[src/rtl/gfx_bank_scheduler_if.sv]
// Requester-side handshake bundle for gfx_bank_scheduler: NUM_RD scanline readers plus one DMA writer.
interface gfx_bank_scheduler_if #(
  parameter int NUM_RD            = 4,
  parameter int BITS              = 16,
  parameter int BANK_ADDRESS_BITS = 14
) ();
  logic [NUM_RD*BANK_ADDRESS_BITS-1:0] rd_addr;
  logic [NUM_RD-1:0]                   rd_valid;
  logic [NUM_RD-1:0]                   rd_ready;
  logic [BITS-1:0]                     rd_data;
  logic [BANK_ADDRESS_BITS-1:0]        wr_addr;
  logic [BITS-1:0]                     wr_data;
  logic                                wr_valid;
  logic                                wr_ready;

  modport master (
    output rd_addr, rd_valid, wr_addr, wr_data, wr_valid,
    input  rd_ready, rd_data, wr_ready
  );

  modport slave (
    input  rd_addr, rd_valid, wr_addr, wr_data, wr_valid,
    output rd_ready, rd_data, wr_ready
  );
endinterface

[src/rtl/gfx_bank_scheduler.sv]
// Round-robin readers / low-priority anti-starved writer sharing one graphics bank port.
// Define GFX_BANK_SCHEDULER_STATS_EN to enable the per-frame bank-busy counter on stat_busy.
module gfx_bank_scheduler #(
  parameter int NUM_RD            = 4,
  parameter int BITS              = 16,
  parameter int BANK_ADDRESS_BITS = 14,
  parameter int WR_MAX_WAIT       = 8
) (
  input  logic                         CLK,
  input  logic                         RSTb,
  gfx_bank_scheduler_if.slave          req,
  output logic [BANK_ADDRESS_BITS-1:0] B_ADDR,
  input  logic [BITS-1:0]              B_DIN,
  output logic                         B_REQ,
  output logic [BITS-1:0]              B_DOUT,
  output logic                         B_WR,
  input  logic                         frame_tick,
  output logic [15:0]                  stat_busy
);

  localparam int IDX_W = (NUM_RD > 1) ? $clog2(NUM_RD) : 1;
  localparam logic [7:0] WAIT_MAX = 8'(WR_MAX_WAIT);

  typedef enum logic [1:0] {ARB, ACCESS, CAPTURE} state_t;

  state_t                       state, state_next;
  logic [IDX_W-1:0]             ptr, lat_idx, pick_idx;
  logic [7:0]                   wr_wait;
  logic [BANK_ADDRESS_BITS-1:0] lat_addr;
  logic [BITS-1:0]              lat_data, rd_data_q;
  logic                         lat_wr;
  logic [NUM_RD-1:0]            rd_ready_q, eligible;
  logic                         pick_found, grant_rd, grant_wr;
  int                           cand;

  // A reader showing rd_ready this cycle is masked so it cannot be granted twice.
  always_comb begin
    eligible   = req.rd_valid & ~rd_ready_q;
    pick_found = 1'b0;
    pick_idx   = '0;
    cand       = 0;
    for (int k = 1; k <= NUM_RD; k++) begin
      cand = (int'(ptr) + k) % NUM_RD;
      if (!pick_found && eligible[IDX_W'(cand)]) begin
        pick_found = 1'b1;
        pick_idx   = IDX_W'(cand);
      end
    end
  end

  always_comb begin
    state_next   = state;
    grant_rd     = 1'b0;
    grant_wr     = 1'b0;
    B_REQ        = 1'b0;
    B_ADDR       = '0;
    B_WR         = 1'b0;
    B_DOUT       = '0;
    req.wr_ready = 1'b0;
    case (state)
      ARB: begin
        if (req.wr_valid && (!pick_found || wr_wait == WAIT_MAX)) begin
          grant_wr   = 1'b1;
          state_next = ACCESS;
        end else if (pick_found) begin
          grant_rd   = 1'b1;
          state_next = ACCESS;
        end
      end
      ACCESS: begin
        B_REQ  = 1'b1;
        B_ADDR = lat_addr;
        if (lat_wr) begin
          B_WR         = 1'b1;
          B_DOUT       = lat_data;
          req.wr_ready = 1'b1;
          state_next   = ARB;
        end else begin
          state_next = CAPTURE;
        end
      end
      CAPTURE: begin
        B_REQ      = 1'b1;
        B_ADDR     = lat_addr;
        state_next = ARB;
      end
      default: state_next = ARB;
    endcase
  end

  // Grant latching keeps the in-flight transaction immune to later request-side changes.
  always_ff @(posedge CLK) begin
    if (RSTb) begin
      state      <= ARB;
      ptr        <= IDX_W'(NUM_RD - 1);
      wr_wait    <= '0;
      lat_addr   <= '0;
      lat_data   <= '0;
      lat_wr     <= 1'b0;
      lat_idx    <= '0;
      rd_ready_q <= '0;
      rd_data_q  <= '0;
    end else begin
      state      <= state_next;
      rd_ready_q <= '0;
      if (grant_wr) begin
        lat_wr   <= 1'b1;
        lat_addr <= req.wr_addr;
        lat_data <= req.wr_data;
        wr_wait  <= '0;
      end else if (grant_rd) begin
        lat_wr   <= 1'b0;
        lat_addr <= req.rd_addr[pick_idx*BANK_ADDRESS_BITS +: BANK_ADDRESS_BITS];
        lat_data <= '0;
        lat_idx  <= pick_idx;
        ptr      <= pick_idx;
        if (req.wr_valid && wr_wait != WAIT_MAX) wr_wait <= wr_wait + 8'd1;
      end
      if (state == CAPTURE) begin
        rd_data_q           <= B_DIN;
        rd_ready_q[lat_idx] <= 1'b1;
      end
    end
  end

  assign req.rd_ready = rd_ready_q;
  assign req.rd_data  = rd_data_q;

`ifdef GFX_BANK_SCHEDULER_STATS_EN
  logic [15:0] busy_cnt;

  // A frame_tick landing on a busy cycle counts that cycle toward the new frame.
  always_ff @(posedge CLK) begin
    if (RSTb) begin
      busy_cnt  <= '0;
      stat_busy <= '0;
    end else if (frame_tick) begin
      stat_busy <= busy_cnt;
      busy_cnt  <= B_REQ ? 16'd1 : 16'd0;
    end else if (B_REQ && busy_cnt != 16'hFFFF) begin
      busy_cnt <= busy_cnt + 16'd1;
    end
  end
`else
  logic unused_frame_tick;
  assign unused_frame_tick = frame_tick;
  assign stat_busy         = '0;
`endif

endmodule

[src/flat_wrapper.sv]
// flat-port wrapper written by rule: the top's interface ports become plain ports
module gfx_bank_scheduler_flat 
#(
  parameter int NUM_RD            = 4,
  parameter int BITS              = 16,
  parameter int BANK_ADDRESS_BITS = 14,
  parameter int WR_MAX_WAIT       = 8
)
  (CLK, RSTb, B_ADDR, B_DIN, B_REQ, B_DOUT, B_WR, frame_tick, stat_busy, req_rd_addr, req_rd_valid, req_wr_addr, req_wr_data, req_wr_valid, req_rd_ready, req_rd_data, req_wr_ready);
  gfx_bank_scheduler_if #(.NUM_RD(NUM_RD), .BITS(BITS), .BANK_ADDRESS_BITS(BANK_ADDRESS_BITS)) req_i ();
  input  logic CLK;
  input  logic RSTb;
  output logic [BANK_ADDRESS_BITS-1:0] B_ADDR;
  input  logic [BITS-1:0] B_DIN;
  output logic B_REQ;
  output logic [BITS-1:0] B_DOUT;
  output logic B_WR;
  input  logic frame_tick;
  output logic [15:0] stat_busy;
  input wire logic [$bits(req_i.rd_addr)-1:0] req_rd_addr;
  input wire logic [$bits(req_i.rd_valid)-1:0] req_rd_valid;
  input wire logic [$bits(req_i.wr_addr)-1:0] req_wr_addr;
  input wire logic [$bits(req_i.wr_data)-1:0] req_wr_data;
  input wire logic [$bits(req_i.wr_valid)-1:0] req_wr_valid;
  output wire logic [$bits(req_i.rd_ready)-1:0] req_rd_ready;
  output wire logic [$bits(req_i.rd_data)-1:0] req_rd_data;
  output wire logic [$bits(req_i.wr_ready)-1:0] req_wr_ready;
  assign req_i.rd_addr = req_rd_addr;
  assign req_i.rd_valid = req_rd_valid;
  assign req_i.wr_addr = req_wr_addr;
  assign req_i.wr_data = req_wr_data;
  assign req_i.wr_valid = req_wr_valid;
  assign req_rd_ready = req_i.rd_ready;
  assign req_rd_data = req_i.rd_data;
  assign req_wr_ready = req_i.wr_ready;
  gfx_bank_scheduler #(.NUM_RD(NUM_RD), .BITS(BITS), .BANK_ADDRESS_BITS(BANK_ADDRESS_BITS), .WR_MAX_WAIT(WR_MAX_WAIT)) u_core (.CLK(CLK), .RSTb(RSTb), .req(req_i), .B_ADDR(B_ADDR), .B_DIN(B_DIN), .B_REQ(B_REQ), .B_DOUT(B_DOUT), .B_WR(B_WR), .frame_tick(frame_tick), .stat_busy(stat_busy));
endmodule
[config.mk]
export PLATFORM = ihp-sg13g2
export DESIGN_NAME = gfx_bank_scheduler_flat
export DESIGN_NICKNAME = d
export VERILOG_FILES = /design/src/rtl/gfx_bank_scheduler_if.sv /design/src/rtl/gfx_bank_scheduler.sv /design/src/flat_wrapper.sv
export SDC_FILE = /design/constraint.sdc
export NUM_CORES = 1
export LEC_CHECK = 0
export ABC_AREA = 1
export BUFFER_PORTS_ARGS = -buffer_cell sg13g2_buf_4
export CAP_MARGIN = 5
export CELL_PAD_IN_SITES_DETAIL_PLACEMENT = 1
export CELL_PAD_IN_SITES_GLOBAL_PLACEMENT = 2
export CORE_UTILIZATION = 31
export DETAILED_ROUTE_END_ITERATION = 6
export GPL_ROUTABILITY_DRIVEN = 0
export PLACE_DENSITY_LB_ADDON = 0.05
export SLEW_MARGIN = 20
export SYNTH_ARGS = -nofsm -noshare
export SYNTH_HDL_FRONTEND = slang
export SYNTH_SLANG_ARGS = --single-unit
[constraint.sdc]
create_clock -name CLK -period 3.36 [get_ports CLK]
set_input_delay 0.168 -clock CLK [delete_from_list [all_inputs] [get_ports CLK]]
set_output_delay 0.168 -clock CLK [all_outputs]
set_load 0.02 [all_outputs]
Word-level counts from Yosys, hierarchy flattened:

Cells that the tools add are included.

* add/sub/neg operators: 5
* $mul: 1
* $lt $le $gt $ge: 6
* equality and inequality tests: 5
* shift operators: 1
* mux-type cells: 43
* bitwise operators: 4
* reductions and logical operators: 18

Operators with widths (count)
* 2-to-1 mux 16 bit: 4
* indexed part select 56 x 7 -> 14 bit: 1
* 2-to-1 mux 14 bit: 3
* 2-to-1 mux 1 bit: 23
* < comparator 2 x 4 -> 1 bit, second input constant: 4
* 2-to-1 mux 2 bit: 7
* adder 8 x 1 -> 8 bit, second input constant: 1
* binary-select mux 1 bit (select 2 bit): 4
* equality test 8 x 4 -> 1 bit, second input constant: 1
* inequality test 8 x 4 -> 1 bit, second input constant: 1
* logical AND 1 bit: 6
* OR reduction 2 bit: 3
* multiplier 2 x 3 -> 5 bit, second input constant: 1
* adder 2 x 1 -> 2 bit, second input constant: 2
* adder 2 bit, second input constant: 2
* bitwise AND 4 bit: 1
* zero test 1 bit: 4
* inverter 4 bit: 1
* case mux 2 bit (2 select lines): 1
* AND reduction 2 bit: 2
* < comparator 2 x 3 -> 1 bit, second input constant: 1
* inequality test 3 x 1 -> 1 bit, second input constant: 1
* demux 1 bit (select 2 bit): 1
* equality test 2 x 1 -> 1 bit, second input constant: 1
* other kinds (6): 7

* register bits after elaboration: 65
* output and inout bits: 69

Longest topological paths before layout:

Gate-level depths: netlist (run 1).

* depth in word-level cells: 22
* depth in mapped cells: 17
* depth with buffers taken out: 15

Worst setup path before layout (run 1):

No wires, ideal clock.

* path type: reg-to-reg
* start point: reg u_core.ptr[0]
* end point: reg u_core.wr_wait[6]
* data arrival time: 1269 ps
* required time: 3241 ps
* slack: 1973 ps
* stages on the path, launching flop included: 16
* path buffers: 1
* path through: dfrbpq_1 buf_16 nand3_1 nand2_2 inv_2 nand2_2 inv_2 nand2_2 nand4_1 nor2_2 nand2_2 nor2_2 nand2_2 nor2b_2 nand2_1 nor2b_1

* cells in the longest elaborated chain, start to end: 20

Ends and longest elaborated chain
* start, declared: line gfx_bank_scheduler.sv:27 `logic [IDX_W-1:0] ptr, lat_idx, pick_idx;`
* start signal, assigned: line gfx_bank_scheduler.sv:95 `ptr <= IDX_W'(NUM_RD - 1);`
* start signal, assigned: line gfx_bank_scheduler.sv:116 `ptr <= pick_idx;`
* adder 2 x 1 -> 2 bit: line gfx_bank_scheduler.sv:43 `cand = (int'(ptr) + k) % NUM_RD;`
* binary-select mux 1 bit (select 2 bit): line gfx_bank_scheduler.sv:44 `if (!pick_found && eligible[IDX_W'(cand)]) begin`
* 2-to-1 mux 1 bit (not written as such) (2 in series): line gfx_bank_scheduler.sv:44
* 2-to-1 mux 1 bit: line gfx_bank_scheduler.sv:44
* zero test 1 bit: line gfx_bank_scheduler.sv:44
* logical AND 1 bit: line gfx_bank_scheduler.sv:44
* 2-to-1 mux 1 bit: line gfx_bank_scheduler.sv:44
* zero test 1 bit: line gfx_bank_scheduler.sv:44
* (+3 left out)
* logical AND 1 bit: line gfx_bank_scheduler.sv:44
* 2-to-1 mux 1 bit *: line gfx_bank_scheduler.sv:44
* zero test 1 bit: line gfx_bank_scheduler.sv:62 `if (req.wr_valid && (!pick_found || wr_wait == WAIT_MAX)) begin`
* logical OR 1 bit: line gfx_bank_scheduler.sv:62
* logical AND 1 bit: line gfx_bank_scheduler.sv:62
* 2-to-1 mux 1 bit: line gfx_bank_scheduler.sv:62
* 2-to-1 mux 1 bit: line gfx_bank_scheduler.sv:60 `case (state)`
* AND reduction 2 bit (no line) / OR reduction 2 bit (equally long branches)
* end signal, assigned: line gfx_bank_scheduler.sv:117 `if (req.wr_valid && wr_wait != WAIT_MAX) wr_wait <= wr_wait + 8'd1;`
* end, declared: line gfx_bank_scheduler.sv:28 `logic [7:0] wr_wait;`

Mark *: on every way between the ends. The rest lies on a longest branch, timed or not. The select of a mux whose other input is x is not followed.
A chain may end at the register's enable or synchronous reset.

Final worst setup path (run 1):

* start point: reg u_core.ptr[0]
* end point: reg u_core.lat_addr[10]

* cells in the longest elaborated chain, start to end: 20

Ends and longest elaborated chain
* parallel branches: the longest is 20 deep, another holds adder 2 x 1 -> 2 bit
* end signal, assigned: line gfx_bank_scheduler.sv:108 `lat_addr <= req.wr_addr;`
* end signal, assigned: line gfx_bank_scheduler.sv:113 `lat_addr <= req.rd_addr[pick_idx*BANK_ADDRESS_BITS +: BANK_ADDRESS_BITS];`
* end, declared: line gfx_bank_scheduler.sv:29 `logic [BANK_ADDRESS_BITS-1:0] lat_addr;`

Several ways; the timed one is not identified. The select of a mux whose other input is x is not followed.

==> results.txt, run 1 <==
----------------------------------------------------
[STA]
  Max-slew violations ... 0
  Final setup violating endpoints ... 0
  Final worst setup slack ... 1.07 ns
  Fmax ... 437 MHz
  Relative slew slack ... 86.0%
  Post-Route Setup TNS ... 0 ns
  Fraction of the cycle the final worst path needs ... 68.1%
  Clock Skew ... 0.00905 ns
  Min cycle time layout ... 2.29 ns
  Max-fanout violation count ... 1
  Setup repair after global routing missed its margin ... no
  Final hold violation count ... 0
  Tightest Pin Transition ... 0.351 ns

[Clock tree]
  Clock tree from TritonCTS ... done
  Clock buffer count from CTS ... 17
  Number of buffers added for setup after CTS ... 0
  Clock transition at the registers of the reported paths ... 0.03 ns
  Cell at the root of the clock tree ... buf_8
  Worst-Skew Late Latency ... 0.29 ns
  Max H-tree Level ... 4
  Number of buffers inserted by hold repair at cts ... 0
  CTS Sinks ... 65
  Post_cts resized ... 0
  Max clock buf depth ... 2

[Job]
  Max Cap Violations ... 0

[Synth]
  Syn_area_per_cell ... 13.7 um2
  Post-synthesis cell type with the largest combined area ... dfrbpq_1
  Most common flop cell mapped by yosys ... dfrbpq_1
  Cell types occupying the most area after synthesis ... dfrbpq_1, a21oi_1, o21ai_1
  Synthesized instance count ... 499
  Most frequent cell after synthesis ... a21oi_1
  Post-synthesis register bit count ... 65
  Commonest cells in the netlist ... a21oi_1, dfrbpq_1, inv_1
  Count of warnings emitted by yosys ... 1
  Share of synthesized area occupied by flip-flops and latches ... 46.4%
  Synth unique cells ... 28
  Area share of the largest cell type after synthesis ... 46.4%
  Post-synthesis instance area ... 6860 um2

[Floorplan]
  Die Width ... 184 um
  DIE AREA ... 33800 um2
  Effective utilization at floorplan ... 32.2%
  Core box area ... 21300 um2
  Total number of placement rows ... 38
  Die H ... 184 um
  # IOs ... 179
  Number of well-tap cells placed ... 0

[Power]
  Leakage power figure ... 0.677 uW
  Pwr Density ... 338 nW/um2
  Power, Total ... 3530 uW
  Worst VDD drop ... 9.93 mV

[Global routing]
  Vias in the first global route ... 4375
  GRT overflow ... 0
  GRT Resource Usage Total ... 7.87%
  Initial antenna violation count ... 0
  Wire length of the first global-routing pass ... 30100 um
  Maximum number of pins on one net before global-route repair ... 17

[Critical path]
  Data required time of the worst path ... 3.52 ns
  Critical Path Fanout Max ... 8
  CP arrival ... 2.45 ns
  Critical Path Sink Type ... flop
  Worst Path Class, Setup ... reg2reg
  Critical Path Source Type ... flop

[Cells and area]
  Number of diodes ... 0
  Nets ... 863
  Layout cell share with drive strength beyond 1 ... 25.6%
  Layout-stage area growth over the synthesis result ... 52.6%

[Detailed routing]
  Metal4 routed WL ... 65 um
  Detailed-router iteration count before antenna repair ... 4
  Via count normalized by instance count ... 4.98
  Metal2 WL ... 10700 um
  Routed length on Metal3 ... 8650 um
  Number of design-rule violations left by the first detailed-router iteration ... 158
  Final antenna-violating net count ... 0
  Via count of the routed design ... 3818
  Residual DRC ... 0
  Final wirelength ... 19400 um
  Drt wl/cell ... 25.4 um

[Worst hold path]
  Hold crit path type ... in2reg

[Placed design]
  Setup Slack @ Placement ... 1.10 ns
  Buffers on Ports ... 161
  Detailed-placement wirelength estimate ... 16600 um

[Status]
  Violated checks ... max-fanout violations
  Result of the run ... complete, but fails checks

----------------------------------------------------
-- state kept, by name (all words and copies together) (netlist names) --
signal               cells
u_core.state             2
u_core.req.rd_ready      4
u_core.lat_idx           2
u_core.lat_addr         14
u_core.lat_data         16
u_core.ptr               2
u_core.req.rd_data      16
u_core.lat_wr            1
u_core.wr_wait           8
-- power by group --
part / switching [uW] / total [uW] / internal [uW]
Combinational: 768 / 1220 / 456
Sequential: 53.6 / 1290 / 1240
Clock: 295 / 1020 / 724
Total: 1120 / 3530 / 2420
-- stage by stage --
| step | hold slack, ns | cells | util, % | instance area, um2 |
|---|---|---|---|---|
| 2_1_floorplan | 0.253 | 578 | - | 7430 |
| 3_3_place_gp | 0.276 | 734 | 45.2 | 9630 |
| 3_5_place_dp | 0.286 | 734 | 45.2 | 9630 |
| 4_1_cts | 0.0271 | 766 | 49.1 | 10500 |
| 5_1_grt | 0.0248 | 766 | 49.1 | 10500 |
| 6_report | 0.0426 | 766 | 49.1 | 10500 |
-- critical path, stage by stage (launching register included) --
cell and delay (ns):
dfrbpq_1 0.20, buf_1 0.21, xnor2_1 0.22, nand3_1 0.12, nand2_1 0.09, nand2_1 0.08, nand2_1 0.05, nand2_1 0.09
nand2_1 0.14, buf_1 0.19, buf_1 0.19, buf_1 0.19, a21oi_1 0.10, o21ai_1 0.05, nand3_1 0.14, a21oi_1 0.09
-- cell type report --
cell class / count / area [um2]
multi-input combinational: 317 / 2830
inverter: 69 / 396
timing repair buffer: 202 / 2630
sequential: 65 / 3180
fill: 1541 / 10800
clock inverter: 15 / 81.6
clock buffer: 17 / 749
tie: 81 / 588
-- metal layers --
layer	part of all wire [%]	GRT usage [%]	up-vias
Metal3	45	12.6	19
Metal5	0.015	0	-
Metal1	-	-	2116
Metal4	0.33	0	2
Metal2	55	19.6	1681
-- cell families after synthesis --
family / after synthesis / share of synthesized area (%)
AND/OR/NAND/NOR: 165 / 20.5
other: 2 / 0.212
buffers and inverters: 115 / 12.1
AO/OA/AOI/OAI: 149 / 20.1
XOR/XNOR: 3 / 0.635
flip-flops: 65 / 46.4
-- final timing paths --
kind / slack, ns / start / depth (start not counted) / to
min reg2reg: 0.29 / u_core.state[1] / 1 / u_core.state[1]
max reg2reg: 1.07 / u_core.ptr[0] / 15 / u_core.lat_addr[10]
max: 1.07 / u_core.ptr[0] / 15 / u_core.lat_addr[10]
min: 0.04 / B_DIN[13] / 3 / u_core.req.rd_data[13]
-- layout by cell type, fill, tap and decap left out, types with 16 or more instances in the layout --
master    netlist  layout
nand2_1        41      41
nand3_1        33      33
a22oi_1        16      16
tielo           1      16
buf_1          38      41
dfrbpq_1       65      65
buf_4           1     161
inv_1          64      79
nor2b_1        32      32
tiehi           1      65
nor2_1         29      29
a21oi_1        77      77
o21ai_1        56      56
buf_16          1      16
No activity file was read; power rests on OpenSTA's default activity.
==> inputs of run 2 (changes only) <==
- CORE_UTILIZATION: 31 -> 29
- clock period: 3.36 -> 2.15 ns (I/O delays scaled with it)
==> results.txt, run 2 (same netlist as run 1, synthesis figures left out) <==
----------------------------------------------------
[Critical path]
  CP arrival ... 2.08 ns
  Worst-case register-to-register setup slack ... 0.24 ns
  Number of cells on the worst reg-to-reg path ... 15
  Reg2reg end ... u_core.lat_data[6]
  Data required time of the worst path ... 2.32 ns
  Worst Path Class, Setup ... reg2reg
  Critical Path Fanout Max ... 7
  Critical Path Source Type ... flop
  Startpoint of the worst-slack reg-to-reg timing path ... u_core.ptr[0]
  Critical Path Sink Type ... flop

[Detailed routing]
  Metal2 WL ... 10400 um
  Residual DRC ... 0
  Final antenna-violating net count ... 0
  Uppermost layer routed ... Metal4
  Via count normalized by instance count ... 4.84
  Detailed-router iteration count before antenna repair ... 4
  Via count of the routed design ... 3859
  Routed length on Metal3 ... 9020 um
  Number of design-rule violations left by the first detailed-router iteration ... 131
  Drt wl/cell ... 24.4 um
  Final wirelength ... 19500 um
  Metal4 routed WL ... 55 um

[Floorplan]
  Total number of placement rows ... 40
  # IOs ... 179
  Core box area ... 23200 um2
  Number of well-tap cells placed ... 0
  Die H ... 189 um
  DIE AREA ... 35600 um2
  Die Width ... 189 um
  Effective utilization at floorplan ... 29.6%

[STA]
  Fmax ... 524 MHz
  Tightest Pin Transition ... 0.321 ns
  Setup repair after global routing missed its margin ... no
  Clock Skew ... 0.00552 ns
  Max-fanout violation count ... 1
  Final hold violation count ... 0
  Min cycle time layout ... 1.91 ns
  Relative slew slack ... 87.2%
  Max-slew violations ... 0
  Final worst setup slack ... 0.241 ns
  Final setup violating endpoints ... 0
  Post-Route Setup TNS ... 0 ns
  Fraction of the cycle the final worst path needs ... 88.8%
  Final hold slack ... 0.0172 ns

[Job]
  Max Cap Violations ... 0

[Clock tree]
  Worst-Skew Late Latency ... 0.29 ns
  Clock tree from TritonCTS ... done
  CTS Sinks ... 65
  Clock transition at the registers of the reported paths ... 0.03 ns
  Max H-tree Level ... 4
  Number of buffers added for setup after CTS ... 0
  Cell at the root of the clock tree ... buf_8
  Max clock buf depth ... 2
  Clock buffer count from CTS ... 17

[Global routing]
  Initial antenna violation count ... 0
  Maximum number of pins on one net before global-route repair ... 17
  Wire length of the first global-routing pass ... 30000 um
  Vias in the first global route ... 4428
  GRT overflow ... 0
  GRT Resource Usage Total ... 7.42%

[Status]
  Result of the run ... complete, but fails checks
  Violated checks ... max-fanout violations

[Worst hold path]
  Source of the worst hold timing path ... req_wr_data[13]
  Min-Delay Path Depth ... 3
  Hold crit path type ... in2reg
  Endpoint, Worst Hold ... u_core.lat_data[13]

[Placed design]
  Setup Slack @ Placement ... 0.284 ns
  Detailed-placement wirelength estimate ... 16500 um
  Buffers on Ports ... 161

[Cells and area]
  Layout-stage area growth over the synthesis result ... 59.8%
  Most frequent cells in the layout ... buf_4, inv_1, a21oi_1
  Nets ... 894
  Number of diodes ... 0
  Most common cell after layout, fill and taps aside ... buf_4
  Layout cell share with drive strength beyond 1 ... 25.3%

[Power]
  Worst VDD drop ... 7.03 mV
  Leakage power figure ... 0.765 uW
  Pwr Density ... 511 nW/um2

----------------------------------------------------
[run 2: worst max-delay path by stage]
stage                       start                  end  slack, ns  cells after the start
finish              u_core.ptr[0]   u_core.lat_data[6]       0.24                     15
CTS                 u_core.ptr[0]   u_core.lat_data[6]       0.07                     16
floorplan           u_core.ptr[0]    u_core.wr_wait[6]       0.76                     15
detailed placement  u_core.ptr[0]  u_core.lat_addr[10]       0.28                     13
global placement    u_core.ptr[0]  u_core.lat_addr[10]       0.32                     13
global route        u_core.ptr[0]   u_core.lat_data[6]       0.04                     15
[run 2: repair_timing]
| item | CTS | global route |
|---|---|---|
| hold endpoints to repair | 28 | 0 |
| setup endpoints to repair | 0 | 1 |
| hold buffers | 27 | 0 |
| gates resized for setup | 0 | 3 |
[run 2: layout make-up]
cell class	count	area (um2)
fillers	1672	12200
clock inverters	15	81.6
multi-input cells	317	2830
inverters	69	396
repair buffers	233	3130
tie cells	81	588
clock buffers	17	749
flip-flops and latches	65	3190
[run 2: metal layers]
metal   up-vias  track usage [%]
Metal5        -                0
Metal4        0                0
Metal3       16             12.2
Metal2     1666             18.1
Metal1     2177                -
[run 2: worst max-delay path: stages (launching register included)]
cell,delay [ns]
dfrbpq_2,0.25
inv_8,0.04
nand3_1,0.06
nand2_2,0.07
inv_2,0.04
nand2_2,0.06
inv_2,0.03
nand2_2,0.08
nand2_1,0.07
nand2_1,0.07
nor2_2,0.13
buf_1,0.17
buf_1,0.19
a22oi_1,0.10
nor2_1,0.06
dlygate4sd3_1,0.37
[run 2: stage by stage]
step / area, um2 / total power, uW / instances / utilization (%)
6_report: 11000 / 5600 / 797 / 47.3
3_3_place_gp: 9680 / 3980 / 738 / 41.8
3_5_place_dp: 9680 / 4020 / 738 / 41.8
5_1_grt: 11000 / 5980 / 797 / 47.3
4_1_cts: 11000 / 5660 / 797 / 47.3
2_1_floorplan: 7430 / 3390 / 578 / -
[run 2: power breakdown]
| part | total (uW) | internal (uW) | switching [uW] |
|---|---|---|---|
| Clock | 1590 | 1130 | 454 |
| Sequential | 2030 | 1930 | 93.0 |
| Combinational | 1990 | 792 | 1190 |
| Total | 5600 | 3860 | 1740 |
==> inputs of run 3 (changes only) <==
- CORE_ASPECT_RATIO: default -> 1.1
- GPL_ROUTABILITY_DRIVEN: 0 -> default
==> results.txt, run 3 (same netlist as run 1, synthesis figures left out) <==
----------------------------------------------------
[STA]
  Post-Route Setup TNS ... 0 ns
  Fmax ... 546 MHz
  Final setup violating endpoints ... 0
  Max-fanout violation count ... 1
  Relative slew slack ... 85.7%
  Tightest Pin Transition ... 0.359 ns
  Clock Skew ... 0.00743 ns
  Final hold slack ... 0.0111 ns
  Setup repair after global routing missed its margin ... no
  Fraction of the cycle the final worst path needs ... 85.3%
  Final hold violation count ... 0
  Max-slew violations ... 0
  Min cycle time layout ... 1.83 ns

[Global routing]
  GRT overflow ... 0
  Maximum number of pins on one net before global-route repair ... 17
  Wire length of the first global-routing pass ... 29900 um
  Metal3 routing resource usage after global routing ... 11.8%
  Metal4 Usage GRT ... 0%
  GR Util Metal2 ... 18.9%
  Global routing's busiest layer ... Metal2
  Vias in the first global route ... 4376
  Initial antenna violation count ... 0
  GRT Resource Usage Total ... 7.48%

[Clock tree]
  Cell at the root of the clock tree ... buf_8
  Clock tree from TritonCTS ... done
  CTS Sinks ... 65
  Clock transition at the registers of the reported paths ... 0.03 ns
  Worst-Skew Late Latency ... 0.30 ns
  Clock buffer count from CTS ... 17
  Max clock buf depth ... 2
  Max H-tree Level ... 4

[Floorplan]
  # IOs ... 179
  Core box area ... 23200 um2
  DIE AREA ... 35700 um2
  Number of well-tap cells placed ... 0
  Total number of placement rows ... 42
  Die Width ... 182 um
  Die H ... 196 um
  Effective utilization at floorplan ... 29.6%

[Critical path]
  Critical Path Fanout Max ... 8
  CP arrival ... 2.01 ns
  Critical Path Source Type ... flop
  Worst Path Class, Setup ... reg2reg
  Data required time of the worst path ... 2.33 ns
  Critical Path Sink Type ... flop

[Job]
  Max Cap Violations ... 0

[Placed design]
  Cell area reported after detailed placement ... 9610 um2
  Global placer's final weighted congestion ... 0.576
  Detailed-placement wirelength estimate ... 16200 um
  Buffers on Ports ... 161

[Cells and area]
  Most frequent cells in the layout ... buf_4, inv_1, a21oi_1
  Number of fill cells in the layout ... 1654
  Layout-stage area growth over the synthesis result ... 57.2%
  Nets ... 881
  Area of all placed cells without fillers ... 10800 um2
  Most common cell after layout, fill and taps aside ... buf_4
  Number of diodes ... 0
  Layout cell share with drive strength beyond 1 ... 25.4%

[Detailed routing]
  Final wirelength ... 19200 um
  Via count normalized by instance count ... 4.93
  Via count of the routed design ... 3863
  Number of design-rule violations left by the first detailed-router iteration ... 90
  Detailed-router iteration count before antenna repair ... 4
  Drt wl/cell ... 24.5 um
  Final antenna-violating net count ... 0
  Residual DRC ... 0

[Power]
  Pwr Density ... 513 nW/um2
  Leakage power figure ... 0.785 uW
  Power, Total ... 5530 uW
  Worst VDD drop ... 10.4 mV

[Status]
  Violated checks ... max-fanout violations
  Result of the run ... complete, but fails checks

[Worst hold path]
  Hold crit path type ... in2reg

----------------------------------------------------
==> run 3: cell count changes in the layout (fill, tap and decap cells not counted) <==
cell	before	now
buf_2	4	2
dlygate4sd3_1	27	20
buf_1	40	37
buf_8	2	1
==> run 3: final timing paths <==
check / startpoint / end / slack (ns) / cells after the start
max reg2reg: u_core.ptr[0] / u_core.lat_addr[7] / 0.32 / 14
max: u_core.ptr[0] / u_core.lat_addr[7] / 0.32 / 14
min reg2reg: u_core.lat_wr / u_core.state[1] / 0.29 / 1
min: req_wr_data[6] / u_core.lat_data[6] / 0.01 / 3
==> run 3: worst max-delay path, stage by stage (launching register included) <==
cell and delay, ns:
dfrbpq_2 0.24, buf_1 0.15, xnor2_1 0.18, nand3_1 0.11
nand2_1 0.09, nand2_1 0.08, nand2_1 0.05, nand2_1 0.08
nand2_1 0.08, buf_2 0.13, buf_1 0.16, a21oi_1 0.11
o21ai_1 0.06, nand3_1 0.13, a21oi_1 0.08
==> run 3: cell type report <==
type                       instances  area, um2  share of cell area (%)
sequential                        65       3190                    29.5
timing repair buffer             220       2950                    27.4
multi-input combinational        317       2830                    26.3
clock buffer                      17        749                    6.95
tie                               81        588                    5.45
inverter                          69        396                    3.67
clock inverter                    15       81.6                   0.757
==> run 3: power by group <==
group / switching (uW) / total, uW / internal (uW)
Combinational: 1180 / 1920 / 738
Clock: 457 / 1590 / 1130
Sequential: 88.7 / 2020 / 1930
Total: 1730 / 5530 / 3800
==> run 3: routing by layer <==
layer	vias up	routed length [um]
Metal3	19	8900
Metal1	2150	-
Metal4	0	57
Metal2	1694	10300
Metal5	-	0
==> run 3: through the flow <==
stage / util, % / setup slack (ns) / std cells
after floorplan: - / 0.763 / 578
after global placement: 41.5 / 0.287 / 731
after detailed placement: 41.5 / 0.247 / 731
after CTS: 46.4 / 0.221 / 782
after global routing: 46.5 / 0.0209 / 784
final: 46.5 / 0.317 / 784
==> run 3: timing repair <==
item | 4_1_cts | 5_1_grt
endpoints found under the hold margin | 18 | 1
hold buffers | 19 | 1
endpoints found under the setup margin | 0 | 4
resized for setup | 0 | 2
setup buffers | 0 | 1
